## src/rtl/fetch_queue_pkg.sv

```systemverilog
// Shared fetch-path types and constants: datapath width, PC step, NOP encoding
// and the {pc, instr} queue entry.
package fetch_queue_pkg;

    localparam int unsigned XLEN = 32;
    localparam logic [XLEN-1:0] INSTR_BYTES = 32'd4;
    localparam logic [XLEN-1:0] NOP_INSTR = 32'h0000_0013;

    typedef struct packed {
        logic [XLEN-1:0] pc;
        logic [XLEN-1:0] instr;
    } fetch_entry_t;

endpackage

```

## src/rtl/fetch_fifo.sv

```systemverilog
// Generic DEPTH x WIDTH circular FIFO with synchronous flush; the head entry
// is read straight out of the storage registers.
module fetch_fifo
    import fetch_queue_pkg::*;
#(
    parameter int unsigned DEPTH = 4,
    parameter int unsigned WIDTH = $bits(fetch_entry_t)
) (
    input  logic                     clk,
    input  logic                     reset,
    input  logic                     flush,
    input  logic                     push,
    input  logic [WIDTH-1:0]         wdata,
    input  logic                     pop,
    output logic [WIDTH-1:0]         rdata,
    output logic [$clog2(DEPTH):0]   count
);

    localparam int unsigned PW = $clog2(DEPTH);
    localparam int unsigned CW = PW + 1;

    logic [WIDTH-1:0] mem [DEPTH];
    logic [PW-1:0]    rptr;
    logic [PW-1:0]    wptr;
    logic             do_push;
    logic             do_pop;

    // A push into a full FIFO is only legal when the head leaves in the same cycle.
    assign do_pop  = pop && (count != '0);
    assign do_push = push && ((count < CW'(DEPTH)) || do_pop);
    assign rdata   = mem[rptr];

    always_ff @(posedge clk) begin
        if (reset) begin
            rptr  <= '0;
            wptr  <= '0;
            count <= '0;
            for (int i = 0; i < int'(DEPTH); i++) begin
                mem[i] <= '0;
            end
        end else if (flush) begin
            rptr  <= '0;
            wptr  <= '0;
            count <= '0;
        end else begin
            if (do_push) begin
                mem[wptr] <= wdata;
                wptr      <= wptr + PW'(1);
            end
            if (do_pop) begin
                rptr <= rptr + PW'(1);
            end
            unique case ({do_push, do_pop})
                2'b10:   count <= count + CW'(1);
                2'b01:   count <= count - CW'(1);
                default: count <= count;
            endcase
        end
    end

endmodule

```

## src/rtl/fetch_queue.sv

```systemverilog
// Instruction fetch front end: issues sequential word fetches, tracks the one
// outstanding response, and queues {pc, instr} pairs for IF/ID.
module fetch_queue
    import fetch_queue_pkg::*;
#(
    parameter int unsigned     DEPTH    = 4,
    parameter logic [XLEN-1:0] RESET_PC = 32'h0000_0000
) (
    input  logic            clk,
    input  logic            reset,
    output logic            imem_req,
    output logic [XLEN-1:0] imem_addr,
    input  logic            imem_ready,
    input  logic            imem_rvalid,
    input  logic [XLEN-1:0] imem_rdata,
    input  logic            redirect_valid,
    input  logic [XLEN-1:0] redirect_pc,
    input  logic            stall,
    output logic            out_valid,
    output logic [XLEN-1:0] out_pc,
    output logic [XLEN-1:0] out_instr
);

    localparam int unsigned CW = $clog2(DEPTH) + 1;

    logic [XLEN-1:0] fetch_pc;
    logic [XLEN-1:0] req_pc;
    logic            inflight;
    logic            kill;
    logic [CW-1:0]   count;
    logic            accept;
    logic            rsp;
    logic            push;
    logic            pop;
    logic            outstanding;
    fetch_entry_t    wr_entry;
    fetch_entry_t    head;
    logic            unused_pc_bits;

    assign unused_pc_bits = ^redirect_pc[1:0];

    // Reserve a slot for the outstanding response so a full queue never overflows.
    assign imem_req  = !reset && !redirect_valid && ((count + CW'(inflight)) < CW'(DEPTH));
    assign imem_addr = fetch_pc;
    assign accept    = imem_req && imem_ready;
    assign rsp       = imem_rvalid && inflight;
    assign push      = rsp && !kill && !redirect_valid;
    assign pop       = out_valid && !stall && !redirect_valid;
    // A request still owed a response after this edge; if redirected it must be dropped.
    assign outstanding = accept || (inflight && !imem_rvalid);

    assign wr_entry  = '{pc: req_pc, instr: imem_rdata};
    assign out_valid = (count != '0);
    assign out_pc    = head.pc;
    assign out_instr = head.instr;

    always_ff @(posedge clk) begin
        if (reset) begin
            fetch_pc <= {RESET_PC[XLEN-1:2], 2'b00};
            req_pc   <= '0;
            inflight <= 1'b0;
            kill     <= 1'b0;
        end else if (redirect_valid) begin
            fetch_pc <= {redirect_pc[XLEN-1:2], 2'b00};
            inflight <= outstanding;
            kill     <= outstanding;
        end else begin
            if (accept) begin
                fetch_pc <= fetch_pc + INSTR_BYTES;
                req_pc   <= fetch_pc;
            end
            if (accept) begin
                inflight <= 1'b1;
            end else if (rsp) begin
                inflight <= 1'b0;
            end
            if (rsp) begin
                kill <= 1'b0;
            end
        end
    end

    fetch_fifo #(
        .DEPTH (DEPTH),
        .WIDTH ($bits(fetch_entry_t))
    ) u_fifo (
        .clk   (clk),
        .reset (reset),
        .flush (redirect_valid),
        .push  (push),
        .wdata (wr_entry),
        .pop   (pop),
        .rdata (head),
        .count (count)
    );

endmodule

```

## config.mk

```make
export PLATFORM = asap7
export DESIGN_NAME = fetch_queue
export DESIGN_NICKNAME = d
export VERILOG_FILES = /design/src/rtl/fetch_queue_pkg.sv /design/src/rtl/fetch_fifo.sv /design/src/rtl/fetch_queue.sv
export SDC_FILE = /design/constraint.sdc
export NUM_CORES = 1
export LEC_CHECK = 0
export ABC_AREA = 1
export BUFFER_PORTS_ARGS = -buffer_cell BUFx2_ASAP7_75t_R
export CAP_MARGIN = 30
export CORE_UTILIZATION = 44
export CORNER = WC
export DETAILED_ROUTE_END_ITERATION = 12
export PLACE_DENSITY = 0.72
export SYNTH_ARGS = -nofsm -noshare
export SYNTH_HDL_FRONTEND = slang
export SYNTH_HIERARCHICAL = 1
export SYNTH_MINIMUM_KEEP_SIZE = 0
export SYNTH_SLANG_ARGS = --single-unit
```

## constraint.sdc

```tcl
# times in ps, capacitances in fF
create_clock -name clk -period 973 [get_ports clk]
set_clock_uncertainty 15 [all_clocks]
set_input_delay 97.3 -clock clk [delete_from_list [all_inputs] [get_ports clk]]
set_output_delay 97.3 -clock clk [all_outputs]
set_load 5 [all_outputs]
```

==> run metrics, run 1 <==
status=finished clean; post-synthesis compound-gate area fraction=a little under a third; Main synth FF type=DFFHQNx1; CTS Root Cell=BUFx8; # IOs=roughly 170; final setup vio count=0; Adder-Cell Fraction of Synth Area=0%; largest net degree at the start of global routing=slightly above 90; Worst Path Required=between 800 and 900 ps; initial core utilization=44.4%; RSZ-0062 raised after global routing=false; Chip Height=between 20 and 30 um; xor/xnor share of the synthesized area=0.700%; worst skew pair latency=around 130 ps; crit path cell chain=INVx4 -> BUFx3 -> AO21x1 -> AO21x1 -> NAND2x1 -> BUFx2; P per Cell Area=2250 nW/um2; largest family of logic cells by synthesized area=compound AO/OA/AOI/OAI gates; Slowest cell on crit path=DFFHQNx3; GR Overflow Total=0; Synth Instances=1901; fin crit period=between 800 and 900 ps; GP Congestion=roughly 0.53; Antenna Nets Post-Route=0; leading area contributor after synthesis=DFFHQNx1; post-CTS setup buffer count=0; vias per inst=between 7 and 8; Syn Std Cell Area=252 um2; number of inserted diodes=0; Synth Register Bits=approximately 330; Final Max Tran Viols=0; clk sink count=327; CTS HTree Levels=1; Fin. Hold Viols=0; final period utilization=between 80% and 90%; VDD IR-drop max=between 1 and 1.5 mV; Final Net Count=2068; multi-input combinational cell area=~140 um2; Detailed Route WL=~5.3 mm; final setup margin=around 170 ps; Avg Cell Area, Syn=~0.13 um2; drt wl/cell=about 2.4 um; drt pass-1 iters=4; share of cells above drive strength 1=~17%; Achievable Freq=roughly 1200 MHz; cell depth of the worst hold path=3; Synth cell types=32; port buffer count=about 160; ys async rst share=0%; post-synth top area share=37.9%; max_slew headroom=around a fifth; startpoint types=flip-flop; DRC=0; most numerous cell in the Yosys netlist=OAI21x1; DIE WIDTH=roughly 26 um; maxcap violations=0; area share of and/or/nand/nor cells after synthesis=roughly 23%; Inserted Clock Buffers=19; Min-Delay Path Class=input port to flip-flop; Commonest cells post-synth=OAI21x1, DFFHQNx1, AO21x1; crit-path max FO=between 40 and 50; Total Power=0.000606 W; Iter 0 DRT Violations=a little over 200; overall routing resource usage=about a tenth; CTS tree=built; Static Leakage=approximately 3500 nW; R2R cell count=9; vias in the first global route=roughly 16000; synth warn=33; M3 Wirelength=roughly 2.7 mm; Worst Setup Path Type=flip-flop to output port; WL M2=~2.1 mm; Place WS=206 ps; FF/Latch Area=95.4 um2; Area Overhead vs Synth=6.87%; vias post-DR=about 17000; Worst Tran Pin Value=between 200 and 300 ps; critical path's largest stage delay=188 ps; register area share after synthesis=between 30% and 40%; top cells by area, synth=DFFHQNx1, OAI21x1, AO21x1; DP Wirelength=3.43 mm; total length of routed M4 wires=around 350 um; first-pass GRT wire length=approximately 8.3 mm; Fillers=approximately 2800; setup_tns=0 ps; Max Root-Sink Buffers=3; die area=just under 700 um2; CTS clk-pin slew, worst paths=between 20 and 30 ps; Worst EP arrival=693 ps; CP dominant cell by count=AO21x1; Finished Core Util=a little under half; site row count=88; CP endpoint kind=output port; hold slack final=about 4.2 ps; Core Region=between 500 and 600 um2
-- layer usage --
metal  up-vias  track usage [%]  part of all wire [%]
M6           0                0                     0
M5           0             1.36                   2.1
M1        6487                -                     -
M3         711             20.4                    51
M7           -                0                     0
M4         106             1.66                   6.6
M2        9257             22.0                    40
-- worst max-delay path: cells and delay by family, from the launching register on --
kind	cells	cell delay, ps
buf+inv	3	264
simple gates	1	16
flops	1	188
compound gates	2	79
-- state kept, by name, indices dropped and copies added (netlist names), named ones only --
| register | count |
|---|---|
| u_fifo/mem | 256 |
| imem_addr | 30 |
| req_pc | 30 |
| u_fifo/count | 3 |
| u_fifo/rptr | 2 |
| u_fifo/wptr | 2 |
| inflight | 1 |
| kill | 1 |
-- power by group --
part	leakage, nW	switching (W)	internal (W)	total [W]
clock network	161	0.000111	0.000122	0.000233
registers	833	0.00000476	0.000318	0.000324
logic	2470	0.0000323	0.0000146	0.0000494
-- layout make-up --
type	instances	area share (%)
Multi-Input combinational cell	1260	50.7
Clock inverter	5	0.173
Tie cell	10	0.162
Inverter	154	2.58
Timing Repair Buffer	226	6.38
Clock buffer	29	2.69
Tap cell	176	1.91
Sequential cell	327	35.5
-- what timing repair did --
action | in CTS | in global routing
hold buffers | 35 | 0
resized for setup | 0 | 0
endpoints found under the hold margin | 59 | 0
endpoints found under the setup margin | 0 | 0
-- metrics by stage --
stage	cells	area (um2)
floorplan	1910	252
global placement	2118	259
detailed placement	2118	259
CTS	2187	269
global route	2187	269
finish	2187	269
-- kinds of logic after synthesis --
family / Yosys count
xor gates and xnor gates: 11
and+or+nand+nor: 515
AOI/OAI and AO/OA: 734
other: 1
buffers and inverters: 313
DFF: 327
-- placed cells by master (no fill, tap or decap), types with 3 or more instances in the layout --
master,n
OAI21x1,341
DFFHQNx1,324
AO21x1,288
NAND2x1,244
BUFx2,211
INVx1,147
NAND3x1,146
AOI21x1,89
NOR2x1,65
AND2x2,29
BUFx16f,16
XOR2x2,11
BUFx5,11
TIELOx1,10
NAND2x2,7
OR2x2,7
INVx3,6
AOI22x1,6
OA21x2,5
BUFx4f,5
NOR2x2,4
NOR3x1,4
BUFx3,4
AND3x1,3
BUFx8,3
DFFHQNx3,3
-- final timing paths --
kind / from / to / slack, ps
worst min register to register: u_fifo/mem[1][11] / u_fifo/mem[1][11] / 61
worst max-delay path: flip-flop / out_instr[23] / 168
worst min-delay path: imem_rvalid / inflight / 4
worst max register to register: u_fifo/count[2] / u_fifo/mem[2][23] / 185
No activity file was read; power rests on OpenSTA's default activity.
==> run 2: changes to the inputs <==
--- a/config.mk
+++ b/config.mk
@@ -11,7 +11,7 @@
 export CORE_UTILIZATION = 44
 export CORNER = WC
 export DETAILED_ROUTE_END_ITERATION = 12
-export PLACE_DENSITY = 0.72
+export PLACE_DENSITY = 0.74
 export SYNTH_ARGS = -nofsm -noshare
 export SYNTH_HDL_FRONTEND = slang
 export SYNTH_HIERARCHICAL = 1
==> constraint.sdc (replaced) <==
# times in ps, capacitances in fF
create_clock -name clk -period 690 [get_ports clk]
set_clock_uncertainty 15 [all_clocks]
set_input_delay 69 -clock clk [delete_from_list [all_inputs] [get_ports clk]]
set_output_delay 69 -clock clk [all_outputs]
set_load 5 [all_outputs]
==> run metrics, run 2 (synthesis results as in run 1) <==
Core Region=between 500 and 600 um2; initial core utilization=around 44%; setup_tns=0 ps; VDD IR-drop max=~1.7 mV; WL M2=about 2.2 mm; M3 Wirelength=~2.8 mm; GR Util M2=between 20% and 30%; GP Congestion=~0.54; Fin. Hold Viols=0; vias post-DR=about 17000; Global Route M3 Usage=between 20% and 30%; P per Cell Area=about 3100 nW/um2; max_slew headroom=15.7%; Worst EP arrival=approximately 570 ps; post-CTS sizing=0; Area after DPL=261 um2; # IOs=between 150 and 200; CP endpoint kind=output port; port buffer count=roughly 160; vias per inst=7.46; Detailed Route WL=between 5 and 6 mm; flop2flop setup slack=between 40 and 50 ps; drt wl/cell=roughly 2.4 um; vias in the first global route=roughly 16000; DP Wirelength=about 3.5 mm; Final Net Count=2187; share of cells above drive strength 1=around a fifth; RR Startpoint=u_fifo/count[1]; Worst R2R End=u_fifo/mem[3][44]; largest net degree at the start of global routing=100; Chip Height=25.9 um; CTS Hold Bufs=135; clk sink count=around 330; final period utilization=around 94%; Worst Path Required=around 610 ps; CTS HTree Levels=1; Min-Delay Path Class=input port to flip-flop; Largest Register=u_fifo/mem; CTS Root Cell=BUFx8; startpoint types=flip-flop; total length of routed M4 wires=between 400 and 500 um; Final Max Tran Viols=0; number of inserted diodes=0; GR Overflow Total=0; CTS clk-pin slew, worst paths=between 20 and 25 ps; Worst Tran Pin Value=roughly 270 ps; drt pass-1 iters=6; post-CTS setup buffer count=0; Finished Core Util=approximately 50%; die area=approximately 670 um2; final setup vio count=0; Iter 0 DRT Violations=about 240; overall routing resource usage=under 10%; DIE WIDTH=roughly 26 um; worst skew pair latency=roughly 130 ps; Hold EP=u_fifo/mem[1][21]; Inserted Clock Buffers=19; RSZ-0062 raised after global routing=false; cell depth of the worst hold path=4; Hold Crit Start=imem_rdata[21]; max reg flops=roughly 260; maxcap violations=0; GR Util M4=1.98%; most frequent cells in the layout=OAI21x1, DFFHQNx1, BUFx2, AO21x1, NAND2x1; crit-path max FO=around 60; Max Root-Sink Buffers=3; GRT busiest layer=M2; Area Overhead vs Synth=10.7%; site row count=between 80 and 90; CTS tree=built; Worst Setup Path Type=flip-flop to output port; first-pass GRT wire length=about 8.6 mm; Final Cell Area=between 200 and 300 um2; status=finished clean; DRC=0; commonest non-fill, non-tap cell in the layout=OAI21x1; fin crit period=roughly 650 ps; Antenna Nets Post-Route=0; Achievable Freq=between 1500 and 2000 MHz; R2R cell count=10; Static Leakage=~3600 nW
==> run 2: cell count changes in the layout (fill, tap and decap cells not counted) <==
cell / change
BUFx6f: +11
INVx3: -3
BUFx2: +103
BUFx3: +4
BUFx24: +1
BUFx4f: -4
BUFx5: +1
BUFx10: +1
INVx6: +1
==> run 2: cell type report <==
class                   count  area, um2
clock inverters             3      0.365
inverters                 154       6.94
multi-input cells        1260        136
clock buffers              27       7.41
flip-flops and latches    327       95.4
repair buffers            345       26.7
well taps                 176       5.13
fillers                  2712        288
tie cells                  10      0.437
==> run 2: worst max path at each step <==
stage	endpoint	cells after the start
global route	out_pc[1]	6
finish	out_pc[0]	6
global placement	u_fifo/mem[3][40]	10
detailed placement	u_fifo/mem[3][9]	10
floorplan	u_fifo/mem[3][0]	10
CTS	out_pc[2]	6
==> run 2: critical path, stage by stage (launching register included) <==
cell,delay (ps)
DFFHQNx3,117
INVx4,83
BUFx5,100
AO21x1,37
AO21x1,28
NAND2x1,18
BUFx2,44
==> run 2: metal layers <==
metal  part of all wire (%)  up-vias
M1                        -     6721
M2                       40     9504
M3                       50      848
M4                      8.3       99
M5                      2.0        0
M6                        0        0
M7                        0        -
==> run 2: report_power, final <==
part	switching (W)	leakage, nW	total [W]	internal [W]
combinational	0.0000484	2630	0.0000788	0.0000278
clock	0.000154	166	0.000335	0.000180
sequential	0.00000668	833	0.000456	0.000449
==> run 2: stage by stage <==
step / hold WS [ps] / setup WS (ps) / total power [W] / cells
after floorplan: 59.0 / 93.1 / 0.000523 / 1910
after global placement: 60.7 / 67.6 / 0.000539 / 2135
after detailed placement: 61.4 / 62.2 / 0.000539 / 2135
after CTS: 0.0840 / 29.8 / 0.000872 / 2300
after global routing: 1.45 / 15.8 / 0.000889 / 2302
final: 5.81 / 39.8 / 0.000869 / 2302
==> run 3: changes to the inputs <==
--- a/config.mk
+++ b/config.mk
@@ -7,11 +7,11 @@
 export LEC_CHECK = 0
 export ABC_AREA = 1
 export BUFFER_PORTS_ARGS = -buffer_cell BUFx2_ASAP7_75t_R
-export CAP_MARGIN = 30
+export CAP_MARGIN = 0
 export CORE_UTILIZATION = 44
 export CORNER = WC
 export DETAILED_ROUTE_END_ITERATION = 12
-export PLACE_DENSITY = 0.74
+export PLACE_DENSITY = 0.72
 export SYNTH_ARGS = -nofsm -noshare
 export SYNTH_HDL_FRONTEND = slang
 export SYNTH_HIERARCHICAL = 1
==> constraint.sdc (replaced) <==
# times in ps, capacitances in fF
create_clock -name clk -period 798 [get_ports clk]
set_clock_uncertainty 15 [all_clocks]
set_input_delay 79.8 -clock clk [delete_from_list [all_inputs] [get_ports clk]]
set_output_delay 79.8 -clock clk [all_outputs]
set_load 5 [all_outputs]
==> run metrics, run 3 (synthesis results as in run 1) <==
status=finished clean; Largest Register=u_fifo/mem; setup_tns=0 ps; DRC=0; most frequent cells in the layout=OAI21x1, DFFHQNx1, AO21x1, BUFx2, NAND2x1; Iter 0 DRT Violations=approximately 280; GR Overflow Total=0; Worst EP arrival=approximately 630 ps; number of inserted diodes=0; CP endpoint kind=output port; Min-Delay Path Class=input port to flip-flop; fin crit period=roughly 720 ps; Internal=0.000573 W; CTS Root Cell=BUFx8; DP Wirelength=roughly 3.5 mm; Worst Tran Pin Value=~260 ps; Seq pwr share=52.2%; Place WS=137 ps; drt wl/cell=about 2.4 um; GP Congestion=around 0.54; Area after DPL=roughly 260 um2; vias in the first global route=16200; Logic pwr share=between 8 and 9%; maxcap violations=0; clk sink count=approximately 330; # IOs=~170; startpoint types=flip-flop; DIE WIDTH=about 26 um; switching share of power=23.8%; worst skew pair latency=128 ps; drt pass-1 iters=4; Area Overhead vs Synth=8.90%; final setup margin=76.2 ps; max_slew headroom=18.3%; Detailed Route WL=5.42 mm; WL M2=roughly 2.1 mm; clock share of power=approximately two fifths; total length of routed M4 wires=448 um; Total Power=approximately 0.00076 W; Worst Setup Path Type=flip-flop to output port; share of cells above drive strength 1=19.0%; CTS tree=built; final setup vio count=0; Final Cell Area=between 200 and 300 um2; hold slack final=approximately 9 ps; CTS HTree Levels=1; P per Cell Area=about 2800 nW/um2; RSZ-0062 raised after global routing=false; port buffer count=between 150 and 200; Net Sw Power=between 0.00015 and 0.0002 W; Inserted Clock Buffers=20; vias per inst=about 7.5; post-CTS setup buffer count=0; commonest non-fill, non-tap cell in the layout=OAI21x1; Fin. Hold Viols=0; Core Region=~570 um2; first-pass GRT wire length=~8.5 mm; CTS clk-pin slew, worst paths=~24 ps; max reg flops=256; Antenna Nets Post-Route=0; post-CTS sizing=0; final period utilization=a little over 90%; initial core utilization=44.4%; Achievable Freq=1390 MHz; overall routing resource usage=between 9 and 10%; Chip Height=between 20 and 30 um; Final Net Count=2121; largest net degree at the start of global routing=65; die area=slightly below 700 um2; Max Root-Sink Buffers=3; vias post-DR=around 17000; VDD IR-drop max=1.39 mV; Static Leakage=between 3000 and 4000 nW; site row count=88; crit-path max FO=46; Worst Path Required=about 700 ps; Final Max Tran Viols=0; M3 Wirelength=between 2 and 3 mm
==> run 3: worst max-delay path, stage by stage, from the launching register on <==
cell      delay, ps
DFFHQNx3        166
INVx4           100
BUFx6f           85
AO21x1           40
AO21x1           27
NAND2x1          20
BUFx2            45
==> run 3: per-layer routing <==
| metal | part of all wire [%] | up-vias | track usage [%] |
|---|---|---|---|
| M5 | 1.8 | 0 | 1.17 |
| M4 | 8.3 | 108 | 2.33 |
| M2 | 40 | 9270 | 22.5 |
| M6 | 0 | 0 | 0 |
| M1 | - | 6594 | - |
| M3 | 50 | 801 | 20.4 |
| M7 | 0 | - | 0 |
==> run 3: what timing repair did <==
item,CTS,global route
setup endpoints to repair,0,0
hold buffers,80,0
endpoints found under the hold margin,159,0
==> run 3: cell type report <==
type                    instances  area [um2]
clock inverters                 2       0.423
well taps                     176        5.13
multi-input cells            1260         136
tie cells                      10       0.437
flip-flops and latches        327        95.4
inverters                     154        6.94
clock buffers                  34        8.09
repair buffers                278        21.4
fillers                      2747         293
==> run 3: final timing paths <==
kind	endpoint	slack, ps	depth (start not counted)	start
max reg2reg	u_fifo/mem[1][8]	116	9	u_fifo/count[2]
min	u_fifo/mem[1][29]	9	4	imem_rdata[29]
min reg2reg	u_fifo/mem[1][25]	61	1	u_fifo/mem[1][25]
max	out_instr[22]	76	6	flip-flop
==> run 3: power by group through the flow <==
stage | clock network [W] | logic [W] | registers, W
3_3_place_gp | 0 | 0.0000577 | 0.000408
6_report | 0.000299 | 0.0000634 | 0.000395
3_5_place_dp | 0 | 0.0000581 | 0.000408
5_1_grt | 0.000312 | 0.0000664 | 0.000395
4_1_cts | 0.000301 | 0.0000636 | 0.000395
2_1_floorplan | 0 | 0.0000468 | 0.000405
==> run 3: per-stage QoR <==
| step | cells | utilization [%] |
|---|---|---|
| CTS | 2241 | 48.4 |
| global placement | 2125 | 45.8 |
| global route | 2241 | 48.4 |
| finish | 2241 | 48.4 |
| detailed placement | 2125 | 45.8 |
| floorplan | 1910 | - |
